## src/rtl/hazard_fwd_ctrl_pkg.sv

```systemverilog
// -----------------------------------------------------------------------------
// hazard_fwd_ctrl_pkg
// Shared definitions for the pipeline hazard / forwarding controller:
//   - forwarding mux select encodings for the EX-stage operand muxes
//   - stage_rec_t, the per-stage shadow record (EX, MEM, WB)
//   - rec_produces(), the "this record will write register r" test
// -----------------------------------------------------------------------------
package hazard_fwd_ctrl_pkg;

    // Register-address width of the shadow records. The top-level
    // REG_ADDR_W parameter defaults to this value and must stay equal to it.
    localparam int REC_ADDR_W = 5;

    // EX operand mux selects; 2'b11 is never produced.
    localparam logic [1:0] FWD_REG = 2'b00;
    localparam logic [1:0] FWD_WB  = 2'b01;
    localparam logic [1:0] FWD_MEM = 2'b10;

    typedef struct packed {
        logic                  valid;
        logic [REC_ADDR_W-1:0] rs;
        logic [REC_ADDR_W-1:0] rt;
        logic                  uses_rs;
        logic                  uses_rt;
        logic [REC_ADDR_W-1:0] dest;
        logic                  regwrite;
        logic                  memread;
    } stage_rec_t;

    // A record produces r when it is a real instruction that writes r.
    // Register 0 is hard-wired to zero, so it is never produced.
    function automatic logic rec_produces(input stage_rec_t rec,
                                          input logic [REC_ADDR_W-1:0] r);
        return rec.valid && rec.regwrite && (rec.dest == r) && (r != '0);
    endfunction

endpackage

```

## src/rtl/hazard_stage_rec.sv

```systemverilog
// -----------------------------------------------------------------------------
// hazard_stage_rec
// One shadow-pipeline record register with asynchronous active-low clear.
// Ports:
//   clk, rst_n  - core clock, async active-low reset (clears the record)
//   i_load      - capture i_rec on the next rising edge
//   i_bubble    - capture an empty record instead (wins over i_load)
//   i_rec       - incoming record from the previous stage
//   o_rec       - registered record
// -----------------------------------------------------------------------------
module hazard_stage_rec
    import hazard_fwd_ctrl_pkg::*;
(
    input  logic       clk,
    input  logic       rst_n,
    input  logic       i_load,
    input  logic       i_bubble,
    input  stage_rec_t i_rec,
    output stage_rec_t o_rec
);

    stage_rec_t r_rec;

    // A bubble clears every field, so valid/regwrite/memread are all 0 and
    // the uses_* bits cannot trigger forwarding for an empty slot.
    always_ff @(posedge clk or negedge rst_n) begin
        if (!rst_n) begin
            r_rec <= '0;
        end else if (i_bubble) begin
            r_rec <= '0;
        end else if (i_load) begin
            r_rec <= i_rec;
        end
    end

    assign o_rec = r_rec;

endmodule

```

## src/rtl/hazard_fwd_ctrl.sv

```systemverilog
// -----------------------------------------------------------------------------
// hazard_fwd_ctrl
// Hazard detection and forwarding control for the 5-stage MIPS pipeline.
// Keeps its own EX/MEM/WB shadow records fed from the ID stage and drives:
//   - EX operand mux selects (register file / WB result / MEM ALU result)
//   - ID branch-comparator bypass from the MEM ALU result
//   - stall (hold PC and IF/ID) and idex_flush (bubble into ID/EX)
// Ports:
//   clk, rst_n                      - core clock, async active-low reset
//   i_id_valid                      - ID holds a real instruction
//   i_id_rs, i_id_rt                - ID source registers
//   i_id_uses_rs, i_id_uses_rt      - ID instruction reads rs / rt
//   i_id_dest                       - resolved destination register
//   i_id_regwrite, i_id_memread     - writes register file / is a load
//   i_id_branch                     - branch compared in ID
//   o_stall, o_idex_flush           - hold IF/ID, bubble ID/EX
//   o_fwd_a_sel, o_fwd_b_sel        - EX operand mux selects
//   o_br_fwd_a, o_br_fwd_b          - ID comparator takes MEM ALU result
// All outputs are combinational from the ID inputs and the shadow records.
// -----------------------------------------------------------------------------
module hazard_fwd_ctrl
    import hazard_fwd_ctrl_pkg::*;
#(
    parameter int REG_ADDR_W = REC_ADDR_W
) (
    input  logic                  clk,
    input  logic                  rst_n,
    input  logic                  i_id_valid,
    input  logic [REG_ADDR_W-1:0] i_id_rs,
    input  logic [REG_ADDR_W-1:0] i_id_rt,
    input  logic                  i_id_uses_rs,
    input  logic                  i_id_uses_rt,
    input  logic [REG_ADDR_W-1:0] i_id_dest,
    input  logic                  i_id_regwrite,
    input  logic                  i_id_memread,
    input  logic                  i_id_branch,
    output logic                  o_stall,
    output logic                  o_idex_flush,
    output logic [1:0]            o_fwd_a_sel,
    output logic [1:0]            o_fwd_b_sel,
    output logic                  o_br_fwd_a,
    output logic                  o_br_fwd_b
);

    stage_rec_t w_id_rec;
    stage_rec_t w_ex;
    stage_rec_t w_mem;
    stage_rec_t w_wb;

    logic w_use_rs;
    logic w_use_rt;
    logic w_ex_hit;
    logic w_mem_hit;
    logic w_load_use;
    logic w_br_stall;
    logic w_stall;

    // EX-stage operand select: MEM ALU result beats WB on a double match
    // because it is the younger write. A load in MEM cannot forward (its data
    // is not ready); the stall logic keeps a consumer out of EX in that case.
    function automatic logic [1:0] ex_fwd_sel(input logic                  uses,
                                              input logic [REC_ADDR_W-1:0] r,
                                              input stage_rec_t            mem,
                                              input stage_rec_t            wb);
        logic [1:0] sel;
        sel = FWD_REG;
        if (uses) begin
            if (rec_produces(mem, r) && !mem.memread) begin
                sel = FWD_MEM;
            end else if (rec_produces(wb, r)) begin
                sel = FWD_WB;
            end
        end
        return sel;
    endfunction

    // ID fields packed into a record for the EX stage.
    always_comb begin
        w_id_rec          = '0;
        w_id_rec.valid    = i_id_valid;
        w_id_rec.rs       = REC_ADDR_W'(i_id_rs);
        w_id_rec.rt       = REC_ADDR_W'(i_id_rt);
        w_id_rec.uses_rs  = i_id_uses_rs;
        w_id_rec.uses_rt  = i_id_uses_rt;
        w_id_rec.dest     = REC_ADDR_W'(i_id_dest);
        w_id_rec.regwrite = i_id_regwrite;
        w_id_rec.memread  = i_id_memread;
    end

    // Shadow pipeline: EX takes ID or a bubble, MEM and WB simply shift.
    hazard_stage_rec u_ex_rec (
        .clk      (clk),
        .rst_n    (rst_n),
        .i_load   (1'b1),
        .i_bubble (w_stall | ~i_id_valid),
        .i_rec    (w_id_rec),
        .o_rec    (w_ex)
    );

    hazard_stage_rec u_mem_rec (
        .clk      (clk),
        .rst_n    (rst_n),
        .i_load   (1'b1),
        .i_bubble (1'b0),
        .i_rec    (w_ex),
        .o_rec    (w_mem)
    );

    hazard_stage_rec u_wb_rec (
        .clk      (clk),
        .rst_n    (rst_n),
        .i_load   (1'b1),
        .i_bubble (1'b0),
        .i_rec    (w_mem),
        .o_rec    (w_wb)
    );

    // Source reads of the ID instruction; a bubble in ID reads nothing,
    // which also gates every stall and bypass below.
    assign w_use_rs = i_id_valid & i_id_uses_rs;
    assign w_use_rt = i_id_valid & i_id_uses_rt;

    assign w_ex_hit  = (w_use_rs & rec_produces(w_ex,  w_id_rec.rs)) |
                       (w_use_rt & rec_produces(w_ex,  w_id_rec.rt));
    assign w_mem_hit = (w_use_rs & rec_produces(w_mem, w_id_rec.rs)) |
                       (w_use_rt & rec_produces(w_mem, w_id_rec.rt));

    // Load-use: a load in EX cannot forward to the next instruction in time.
    assign w_load_use = w_ex.memread & w_ex_hit;

    // Branches compare in ID, so any producer still in EX must wait one
    // cycle, and a load in MEM must wait until its data reaches WB.
    assign w_br_stall = i_id_branch & (w_ex_hit | (w_mem.memread & w_mem_hit));

    assign w_stall = w_load_use | w_br_stall;

    assign o_stall      = w_stall;
    assign o_idex_flush = w_stall;

    assign o_fwd_a_sel = ex_fwd_sel(w_ex.uses_rs, w_ex.rs, w_mem, w_wb);
    assign o_fwd_b_sel = ex_fwd_sel(w_ex.uses_rt, w_ex.rt, w_mem, w_wb);

    // WB needs no branch bypass: the register file writes in the first half
    // of the cycle and ID reads in the second half.
    assign o_br_fwd_a = i_id_branch & w_use_rs &
                        rec_produces(w_mem, w_id_rec.rs) & ~w_mem.memread;
    assign o_br_fwd_b = i_id_branch & w_use_rt &
                        rec_produces(w_mem, w_id_rec.rt) & ~w_mem.memread;

    // Record fields that no downstream comparison needs.
    logic w_unused;
    assign w_unused = ^{w_mem.rs, w_mem.rt, w_mem.uses_rs, w_mem.uses_rt,
                        w_wb.rs, w_wb.rt, w_wb.uses_rs, w_wb.uses_rt,
                        w_wb.memread};

`ifndef SYNTHESIS
    // A load in MEM with a dependent instruction in EX means a load-use
    // stall was missed.
    a_no_load_consumer: assert property (@(posedge clk) disable iff (!rst_n)
        !(w_mem.memread &&
          ((w_ex.uses_rs && rec_produces(w_mem, w_ex.rs)) ||
           (w_ex.uses_rt && rec_produces(w_mem, w_ex.rt)))));

    a_fwd_sel_legal: assert property (@(posedge clk) disable iff (!rst_n)
        (o_fwd_a_sel != 2'b11) && (o_fwd_b_sel != 2'b11));
`endif

endmodule

```

## config.mk

```make
export PLATFORM = asap7
export DESIGN_NAME = hazard_fwd_ctrl
export DESIGN_NICKNAME = d
export VERILOG_FILES = /design/src/rtl/hazard_fwd_ctrl_pkg.sv /design/src/rtl/hazard_stage_rec.sv /design/src/rtl/hazard_fwd_ctrl.sv
export SDC_FILE = /design/constraint.sdc
export NUM_CORES = 1
export LEC_CHECK = 0
export BUFFER_PORTS_ARGS = -buffer_cell BUFx2_ASAP7_75t_R
export CAP_MARGIN = 0
export CORE_ASPECT_RATIO = 0.75
export CORE_MARGIN = 1
export CORE_UTILIZATION = 55
export CORNER = TC
export DETAILED_ROUTE_END_ITERATION = 16
export GPL_TIMING_DRIVEN = 1
export PLACE_DENSITY = 0.89
export SLEW_MARGIN = 20
export SYNTH_ARGS = -nofsm -noshare
export SYNTH_HDL_FRONTEND = slang
export SYNTH_SLANG_ARGS = --single-unit
```

## constraint.sdc

```tcl
# times in ps, capacitances in fF
create_clock -name clk -period 1075 [get_ports clk]
set_clock_uncertainty 15 [all_clocks]
set_input_delay 268.75 -clock clk [delete_from_list [all_inputs] [get_ports clk]]
set_output_delay 268.75 -clock clk [all_outputs]
set_load 1 [all_outputs]
```

==> run metrics, run 1 <==
Reg2Reg Depth 5; DRT iter0 DRCs 30; antenna diode count 0; area share of the largest cell type after synthesis 0.484; # IOs 31; vias per cell between 6 and 7; reg2reg setup slack 742 ps; Worst setup EP type primary output; DRC viols 0; Starting Density 0.570; R2R Path End u_ex_rec.o_rec[1]; Syn. warnings 1; Final Cycle Share 0.751; HPWL Detailed between 300 and 400 um; worst min-delay path class reg -> reg; Detail Route Antenna Nets 0; first-pass iteration count of the detailed router 4; Area growth syn-to-layout 18.6%; DRT Wirelength 458 um; die area approximately 82 um^2; largest net degree at the start of global routing 36; Hold Path Cell Cnt 1; Routed M3 length ~240 um; first-pass GRT wire length about 760 um; Worst Tran Pin Value 148 ps; sequential area share after synthesis 0.484; pwr dens 2120 nW/um^2; RSZ-0062 raised after global routing false; Req. time, crit path between 700 and 800 ps; Nets 247; synth top area cells DFFASRHQNx1 48%, XNOR2x2 16%, AND4x2 7.7%; LEAKAGE around 19 nW; FF/Latch Area around 13 um^2; worst path cell trace BUFx2 > XNOR2x2 > OR4x1 > OR5x1 > AO21x2 > NAND2x2 > BUFx2; asr flop ratio synth 1.00; Global Route Usage Sum 0.0731; TritonCTS clock tree done; Avg Inst Size Synth 0.171 um^2; row cnt 22; vias in the first global route ~1700; Die Y approximately 8.1 um; final setup fails 0; Slew HR 0.539; share of layout cells above drive strength 1 0.449; Final Hold Fails 0; CTS clk-pin slew, worst paths 30 ps; worst r2r src u_mem_rec.o_rec[6]; total negative slack 0 ps; postcts setup bufs 0; total congestion overflow 0; Yosys reg bits 35; Die Width about 10 um; PortBufs 30; CORE AREA approximately 48 um^2; Main synth FF type DFFASRHQNx1; Final GP Congestion between 0.5 and 0.6; fmax between 1 and 1.5 GHz; PostCTS Resize Cnt 0; hold_buf cts 0; Skew-Pair Late Insertion Delay ~50 ps; crit-path max cell delay 55 ps; crit-path max FO 21; Crit Path Class in -> out; Post-Synthesis Cell Area between 20 and 30 um^2; worst hold start u_ex_rec.o_rec[19]; H-tree depth 2; Multi-input gate area about 13 um^2; Worst Hold End u_mem_rec.o_rec[19]; Mapped Cells 160; Num CTS Buffers 5; outcome completed; startpoint types input pin; DR vias 1708; M4 wire length roughly 48 um; most frequent cell on the critical path BUFx2; area leader, netlist DFFASRHQNx1; master of the slowest instance on the critical path AO21x2; number of clock sinks 35; DR WL/cell 1.70 um; Cell variety after synth 26; Tmin final between 800 and 900 ps; final-layout fill cell count about 260; Fin Hold WS 34.3 ps; Peak VDD IR 0.812 mV; data arrival time of the worst path approximately 520 ps; M2 WL approximately 160 um; Max Cap Viol 0; root buffer cell BUFx2; Max Root-Sink Buffers 2; Final Slew Violations 0
## stage by stage
stage,instances,cell area [um^2],total power (W),utilization,setup slack (ps)
CTS,269,32.5,0.0000692,0.676,271
detailed placement,261,31.7,0.0000461,0.659,271
global placement,261,31.7,0.0000458,0.659,273
global route,269,32.5,0.0000709,0.676,262
floorplan,194,28.9,0.0000423,-,314
finish,269,32.5,0.0000690,0.676,268
## critical path, delay by kind of cell
| kind | cells | cell delay [ps] |
|---|---|---|
| compound gates | 1 | 55 |
| xor+xnor | 1 | 37 |
| buf+inv | 2 | 42 |
| simple gates | 3 | 116 |
## power breakdown
part	internal [W]	switching [W]	total, W
clock	0.0000118	0.0000119	0.0000237
combinational	0.00000842	0.00000561	0.0000141
sequential	0.0000289	0.00000234	0.0000313
## area by class of cell
cell class,instances,share of cell area
Sequential cell,35,0.408
Inverter,21,0.0283
Tap cell,44,0.0395
Clock buffer,8,0.0242
Multi-Input combinational cell,96,0.386
Timing Repair Buffer,30,0.0673
Tie cell,35,0.0471
## cell usage in the layout, fill, tap and decap left out, types with 2 or more instances in the layout
master / count
OR4x1: 10
XNOR2x2: 28
BUFx2: 36
NOR2x1: 3
DFFASRHQNx1: 35
NAND3x1: 2
BUFx8: 2
AND4x2: 18
XOR2x2: 11
OR5x1: 5
INVx1: 21
TIEHIx1: 35
AND3x1: 2
AND5x1: 2
AND4x1: 4
## per-layer routing
metal | track usage | share of wire
M2 | 0.146 | 0.34
M3 | 0.153 | 0.52
M4 | 0.0354 | 0.10
M5 | 0.0232 | 0.033
M6 | 0 | 0
M7 | 0 | 0
## synth_stat cells (2+ instances only)
cell type     n
AND3x1        2
INVx1        21
XOR2x2       11
BUFx2         5
BUFx6f        2
DFFASRHQNx1  35
NAND3x1       2
AND5x1        2
OR5x1         5
NOR2x1        3
OR4x1        10
AND4x1        4
AND4x2       18
XNOR2x2      28
## sequential cells by signal, summed over array words and instances (netlist names)
signal / count
u_mem_rec.o_rec: 8
u_wb_rec.o_rec: 7
u_ex_rec.o_rec: 20
## cell families after synthesis
logic type      count (synthesis)  share of synthesized area
buf+inv                        28                     0.0574
simple gates                   53                      0.214
other cells                     1                    0.00159
flops                          35                      0.484
xor+xnor                       39                      0.228
compound gates                  4                     0.0154
## how the worst max path moves through the flow
stage	end	start
3_5_place_dp	o_stall	i_id_rt[3]
6_report	o_stall	i_id_rt[3]
4_1_cts	o_stall	i_id_rt[3]
3_3_place_gp	o_idex_flush	i_id_rt[3]
2_1_floorplan	o_stall	i_id_rt[3]
5_1_grt	o_stall	i_id_rt[3]
(Power assumes the default switching activity.)
==> run 2, diff against run 1 <==
==> constraint.sdc (replaced) <==
# times in ps, capacitances in fF
create_clock -name clk -period 837 [get_ports clk]
set_clock_uncertainty 15 [all_clocks]
set_input_delay 209.25 -clock clk [delete_from_list [all_inputs] [get_ports clk]]
set_output_delay 209.25 -clock clk [all_outputs]
set_load 1 [all_outputs]
==> run metrics, run 2 (same netlist as run 1, synthesis figures left out) <==
DR WL/cell 1.72 um (+1.1%); crit-path max FO 21 (unchanged); M3 Track Usage GR 0.155 (+0.00228); total congestion overflow 0 (unchanged); Final GP Congestion 0.526 (about the same); Seq pwr share 0.453 (about the same); Worst setup EP type primary output; GRT M4 Usage 0.0439 (+0.00859); Die Width 10.2 um (unchanged); Starting Density 0.570 (unchanged); startpoint types input pin; Skew-Pair Late Insertion Delay 52 ps (about the same); DRT Wirelength 463 um (+1.1%); Psw 0.0000256 W (+29%); DRC viols 0 (unchanged); Final Cycle Share 0.822; Final Slew Violations 0 (unchanged); share of layout cells above drive strength 1 0.449 (unchanged); row cnt 22 (unchanged); Power, Total 0.0000887 W (+28%); die area 82.4 um^2 (unchanged); internal power 0.0000631 W (+28%); postcts setup bufs 0 (unchanged); Max Root-Sink Buffers 2 (unchanged); Clock power frac 0.343 (about the same); CTS clk-pin slew, worst paths 29 ps (about the same); Tmin final approximately 700 ps; worst min-delay path class reg -> reg; LEAKAGE 19.5 nW (unchanged); net switching fraction of the power 0.288 (+0.000483); largest net degree at the start of global routing 36 (unchanged); Worst Tran Pin Value 148 ps (+0.354 ps); Area growth syn-to-layout 18.6% (unchanged); crit path launch i_id_rt[3]; post-route insts no fill 269 (unchanged); pwr dens 2730 nW/um^2 (+28%); RSZ-0062 raised after global routing false; hold_buf cts 0 (unchanged); Max Cap Viol 0 (unchanged); first-pass iteration count of the detailed router 3 (-1); worst r2r src u_mem_rec.o_rec[6]; total negative slack 0 ps (unchanged); PostCTS Resize Cnt 0 (unchanged); Slew HR 0.538 (-0.00111); commonest cells after routing, fill and taps aside 36 x BUFx2, 35 x DFFASRHQNx1, 35 x TIEHIx1, 28 x XNOR2x2, 21 x INVx1; root buffer cell BUFx2; outcome completed; Global Route Usage Sum 0.0757 (+0.00262); data arrival time of the worst path 464 ps (-59 ps); CORE AREA 48.1 um^2 (unchanged); Cells after DPL 261 (unchanged); Fin Hold WS 34.5 ps (+0.201 ps); H-tree depth 2 (unchanged); Crit Path Class in -> out; Req. time, crit path 613 ps (-178 ps); Num CTS Buffers 5 (unchanged); TritonCTS clock tree done; PortBufs 30 (unchanged); grt M2 use 0.146 (about the same); Die Y 8.12 um (unchanged); antenna diode count 0 (unchanged); Final Hold Fails 0 (unchanged); Largest register FFs 20 (unchanged); final setup fails 0 (unchanged); vias per cell 6.17 (-2.8%); Peak VDD IR 1.02 mV (+26%); commonest non-fill, non-tap cell in the layout BUFx2; DR vias 1660 (-2.8%); # IOs 31 (unchanged); DRT iter0 DRCs 23 (-23%); most used routing layer M3; fmax 1.45 GHz; Logic pwr share 0.204 (about the same); vias in the first global route 1686 (-0.35%); Nets 247 (unchanged); Detail Route Antenna Nets 0 (unchanged); HPWL Detailed 361 um (+1.2%); number of clock sinks 35 (unchanged); worst hold start u_ex_rec.o_rec[19]; first-pass GRT wire length 775 um (+2.1%)
[run 2: cell counts in the layout (fill, tap and decap cells not counted)]
No cell type changed its count.
[run 2: through the flow]
stage | cell area (um^2) | worst slack (ps) | util
2_1_floorplan | 28.9 | 195 | -
3_3_place_gp | 31.7 | 154 | 0.659
3_5_place_dp | 31.7 | 152 | 0.659
4_1_cts | 32.5 | 152 | 0.676
5_1_grt | 32.5 | 142 | 0.676
6_report | 32.5 | 149 | 0.676
[run 2: cell type report]
| type | count | area [um^2] |
|---|---|---|
| Sequential cell | 35 | 13.3 |
| Fill cell | 239 | 15.6 |
| Clock buffer | 8 | 0.787 |
| Tie cell | 35 | 1.53 |
| Tap cell | 44 | 1.28 |
| Inverter | 21 | 0.919 |
| Multi-Input combinational cell | 96 | 12.5 |
| Timing Repair Buffer | 30 | 2.19 |
[run 2: per-layer routing]
metal	vias to the layer above	wire (um)	part of all wire
M5	0	15	0.032
M2	907	148	0.32
M1	640	-	-
M4	17	57	0.12
M6	0	0	0
M7	-	0	0
M3	96	241	0.52
[run 2: worst paths after layout]
check / to / slack (ps) / cells after the start
worst max-delay path: o_stall / 149 / 7
worst min-delay path: u_mem_rec.o_rec[19] / 35 / 1
worst max register to register: u_ex_rec.o_rec[13] / 503 / 5
worst min register to register: u_mem_rec.o_rec[19] / 35 / 1
max in group asynchronous: u_ex_rec.o_rec[8] / 611 / 1
min in group asynchronous: u_ex_rec.o_rec[5] / 164 / 1
[run 2: critical path: stages]
cell     delay [ps]
BUFx2            20
XNOR2x2          37
OR4x1            38
OR5x1            53
AO21x2           55
NAND2x2          25
BUFx2            23
[run 2: power groups by stage]
stage	combinational, W	sequential [W]	clock, W
floorplan	0.0000137	0.0000407	0
global placement	0.0000177	0.0000412	0
detailed placement	0.0000179	0.0000413	0
CTS	0.0000180	0.0000402	0.0000308
global route	0.0000188	0.0000404	0.0000324
finish	0.0000181	0.0000402	0.0000305
==> run 3, diff against run 2 <==
==> constraint.sdc (replaced) <==
# times in ps, capacitances in fF
create_clock -name clk -period 700 [get_ports clk]
set_clock_uncertainty 15 [all_clocks]
set_input_delay 175 -clock clk [delete_from_list [all_inputs] [get_ports clk]]
set_output_delay 175 -clock clk [all_outputs]
set_load 1 [all_outputs]
==> run metrics, run 3 (same netlist as run 1, synthesis figures left out) <==
outcome completed; crit-path max FO 21 (unchanged); die area 82.4 um^2 (unchanged); Final Hold Fails 0 (unchanged); # IOs 31 (unchanged); Die Width 10.2 um (unchanged); Detail Route Antenna Nets 0 (unchanged); root buffer cell BUFx2; Final Cycle Share 0.841; Worst setup EP type primary output; Crit Path Class in -> out; Power, Total 0.000104 W (+17%); HPWL Detailed 365 um (+1.4%); RSZ-0062 raised after global routing false; CORE AREA 48.1 um^2 (unchanged); Multi-input gate area 12.5 um^2 (unchanged); PostCTS Resize Cnt 0 (unchanged); first-pass iteration count of the detailed router 4 (+1); row cnt 22 (unchanged); final-layout fill cell count 256 (+7.1%); Max Cap Viol 0 (unchanged); Fin Hold WS 34.5 ps (+0.0149 ps); Reg2Reg Depth 6 (+1); DRT Wirelength 466 um (+0.65%); Worst Tran Pin Value 162 ps (+13.8 ps); startpoint types input pin; Global Route Usage Sum 0.0763 (+0.000606); Final GP Congestion 0.531 (+0.80%); hold_buf cts 0 (unchanged); postcts setup bufs 0 (unchanged); largest net degree at the start of global routing 36 (unchanged); PortBufs 30 (unchanged); final setup fails 0 (unchanged); CTS clk-pin slew, worst paths 30 ps (about the same); DRC viols 0 (unchanged); Largest register FFs 20 (unchanged); Final Worst Setup Slack 111 ps (-37.5 ps); Tmin final around 600 ps; data arrival time of the worst path 399 ps (-65 ps); antenna diode count 0 (unchanged); Die Y 8.12 um (unchanged); share of layout cells above drive strength 1 0.451 (+0.00244); first-pass GRT wire length 778 um (+0.39%); total congestion overflow 0 (unchanged); Starting Density 0.570 (unchanged); Req. time, crit path 510 ps (-103 ps); Peak VDD IR 1.29 mV (+26%); Final Slew Violations 0 (unchanged); commonest non-fill, non-tap cell in the layout BUFx2; vias per cell 6.40 (+3.7%); commonest cells after routing, fill and taps aside 37 x BUFx2, 35 x DFFASRHQNx1, 35 x TIEHIx1, 28 x XNOR2x2, 21 x INVx1; DR WL/cell 1.73 um (+0.28%); Max Root-Sink Buffers 2 (unchanged); total negative slack 0 ps (unchanged); Area growth syn-to-layout 18.6% (about the same); Slew HR 0.495 (-0.0430); pwr dens 3190 nW/um^2 (+17%); H-tree depth 2 (unchanged); Nets 248 (+0.40%); TritonCTS clock tree done; number of clock sinks 35 (unchanged); LEAKAGE 19.6 nW (+0.55%); DRT iter0 DRCs 24 (+4.3%); FF/Latch Area 13.3 um^2 (unchanged); Hold Path Cell Cnt 1 (unchanged); vias in the first global route 1660 (-1.5%); Setup WS pre-CTS 112 ps (-39.9 ps); Skew-Pair Late Insertion Delay 51 ps (about the same); Num CTS Buffers 5 (unchanged); worst min-delay path class reg -> reg; DR vias 1727 (+4.0%); fmax ~1.7 GHz
==> run 3: layer usage <==
layer  wire length, um  vias to the layer above  track usage
M1                   -                      642            -
M2                 159                      937        0.157
M3                 236                      128        0.155
M4                  54                       20       0.0338
M5                  16                        0       0.0288
M6                   0                        0            0
M7                   0                        -            0
==> run 3: final timing paths <==
path                                          from                   to  slack (ps)
worst max register to register  u_mem_rec.o_rec[6]    u_ex_rec.o_rec[7]         361
worst min register to register  u_ex_rec.o_rec[19]  u_mem_rec.o_rec[19]          35
max in group asynchronous                    rst_n    u_ex_rec.o_rec[8]         503
min in group asynchronous                    rst_n    u_ex_rec.o_rec[6]         125
worst max-delay path                    i_id_rs[2]              o_stall         111
worst min-delay path            u_ex_rec.o_rec[19]  u_mem_rec.o_rec[19]          35
==> run 3: report_power, final <==
part | total (W) | internal [W] | switching, W
combinational | 0.0000216 | 0.0000129 | 0.00000863
sequential | 0.0000481 | 0.0000444 | 0.00000363
clock | 0.0000341 | 0.0000160 | 0.0000181
==> run 3: area by class of cell <==
type,count,share of cell area
flip-flops and latches,35,0.408
repair buffers,31,0.0699
well taps,44,0.0394
multi-input cells,96,0.385
tie cells,35,0.0471
inverters,21,0.0282
clock buffers,8,0.0220
==> run 3: critical path: stages <==
cell,delay [ps]
BUFx2,21
XNOR2x2,38
OR4x1,35
OR4x1,38
AND2x2,47
NAND2x2,21
BUFx2,22
==> run 3: through the flow <==
stage	area (um^2)	util	instances
5_1_grt	32.5	0.676	270
2_1_floorplan	28.9	-	194
3_3_place_gp	31.8	0.661	262
6_report	32.5	0.676	270
4_1_cts	32.5	0.676	270
3_5_place_dp	31.8	0.661	262
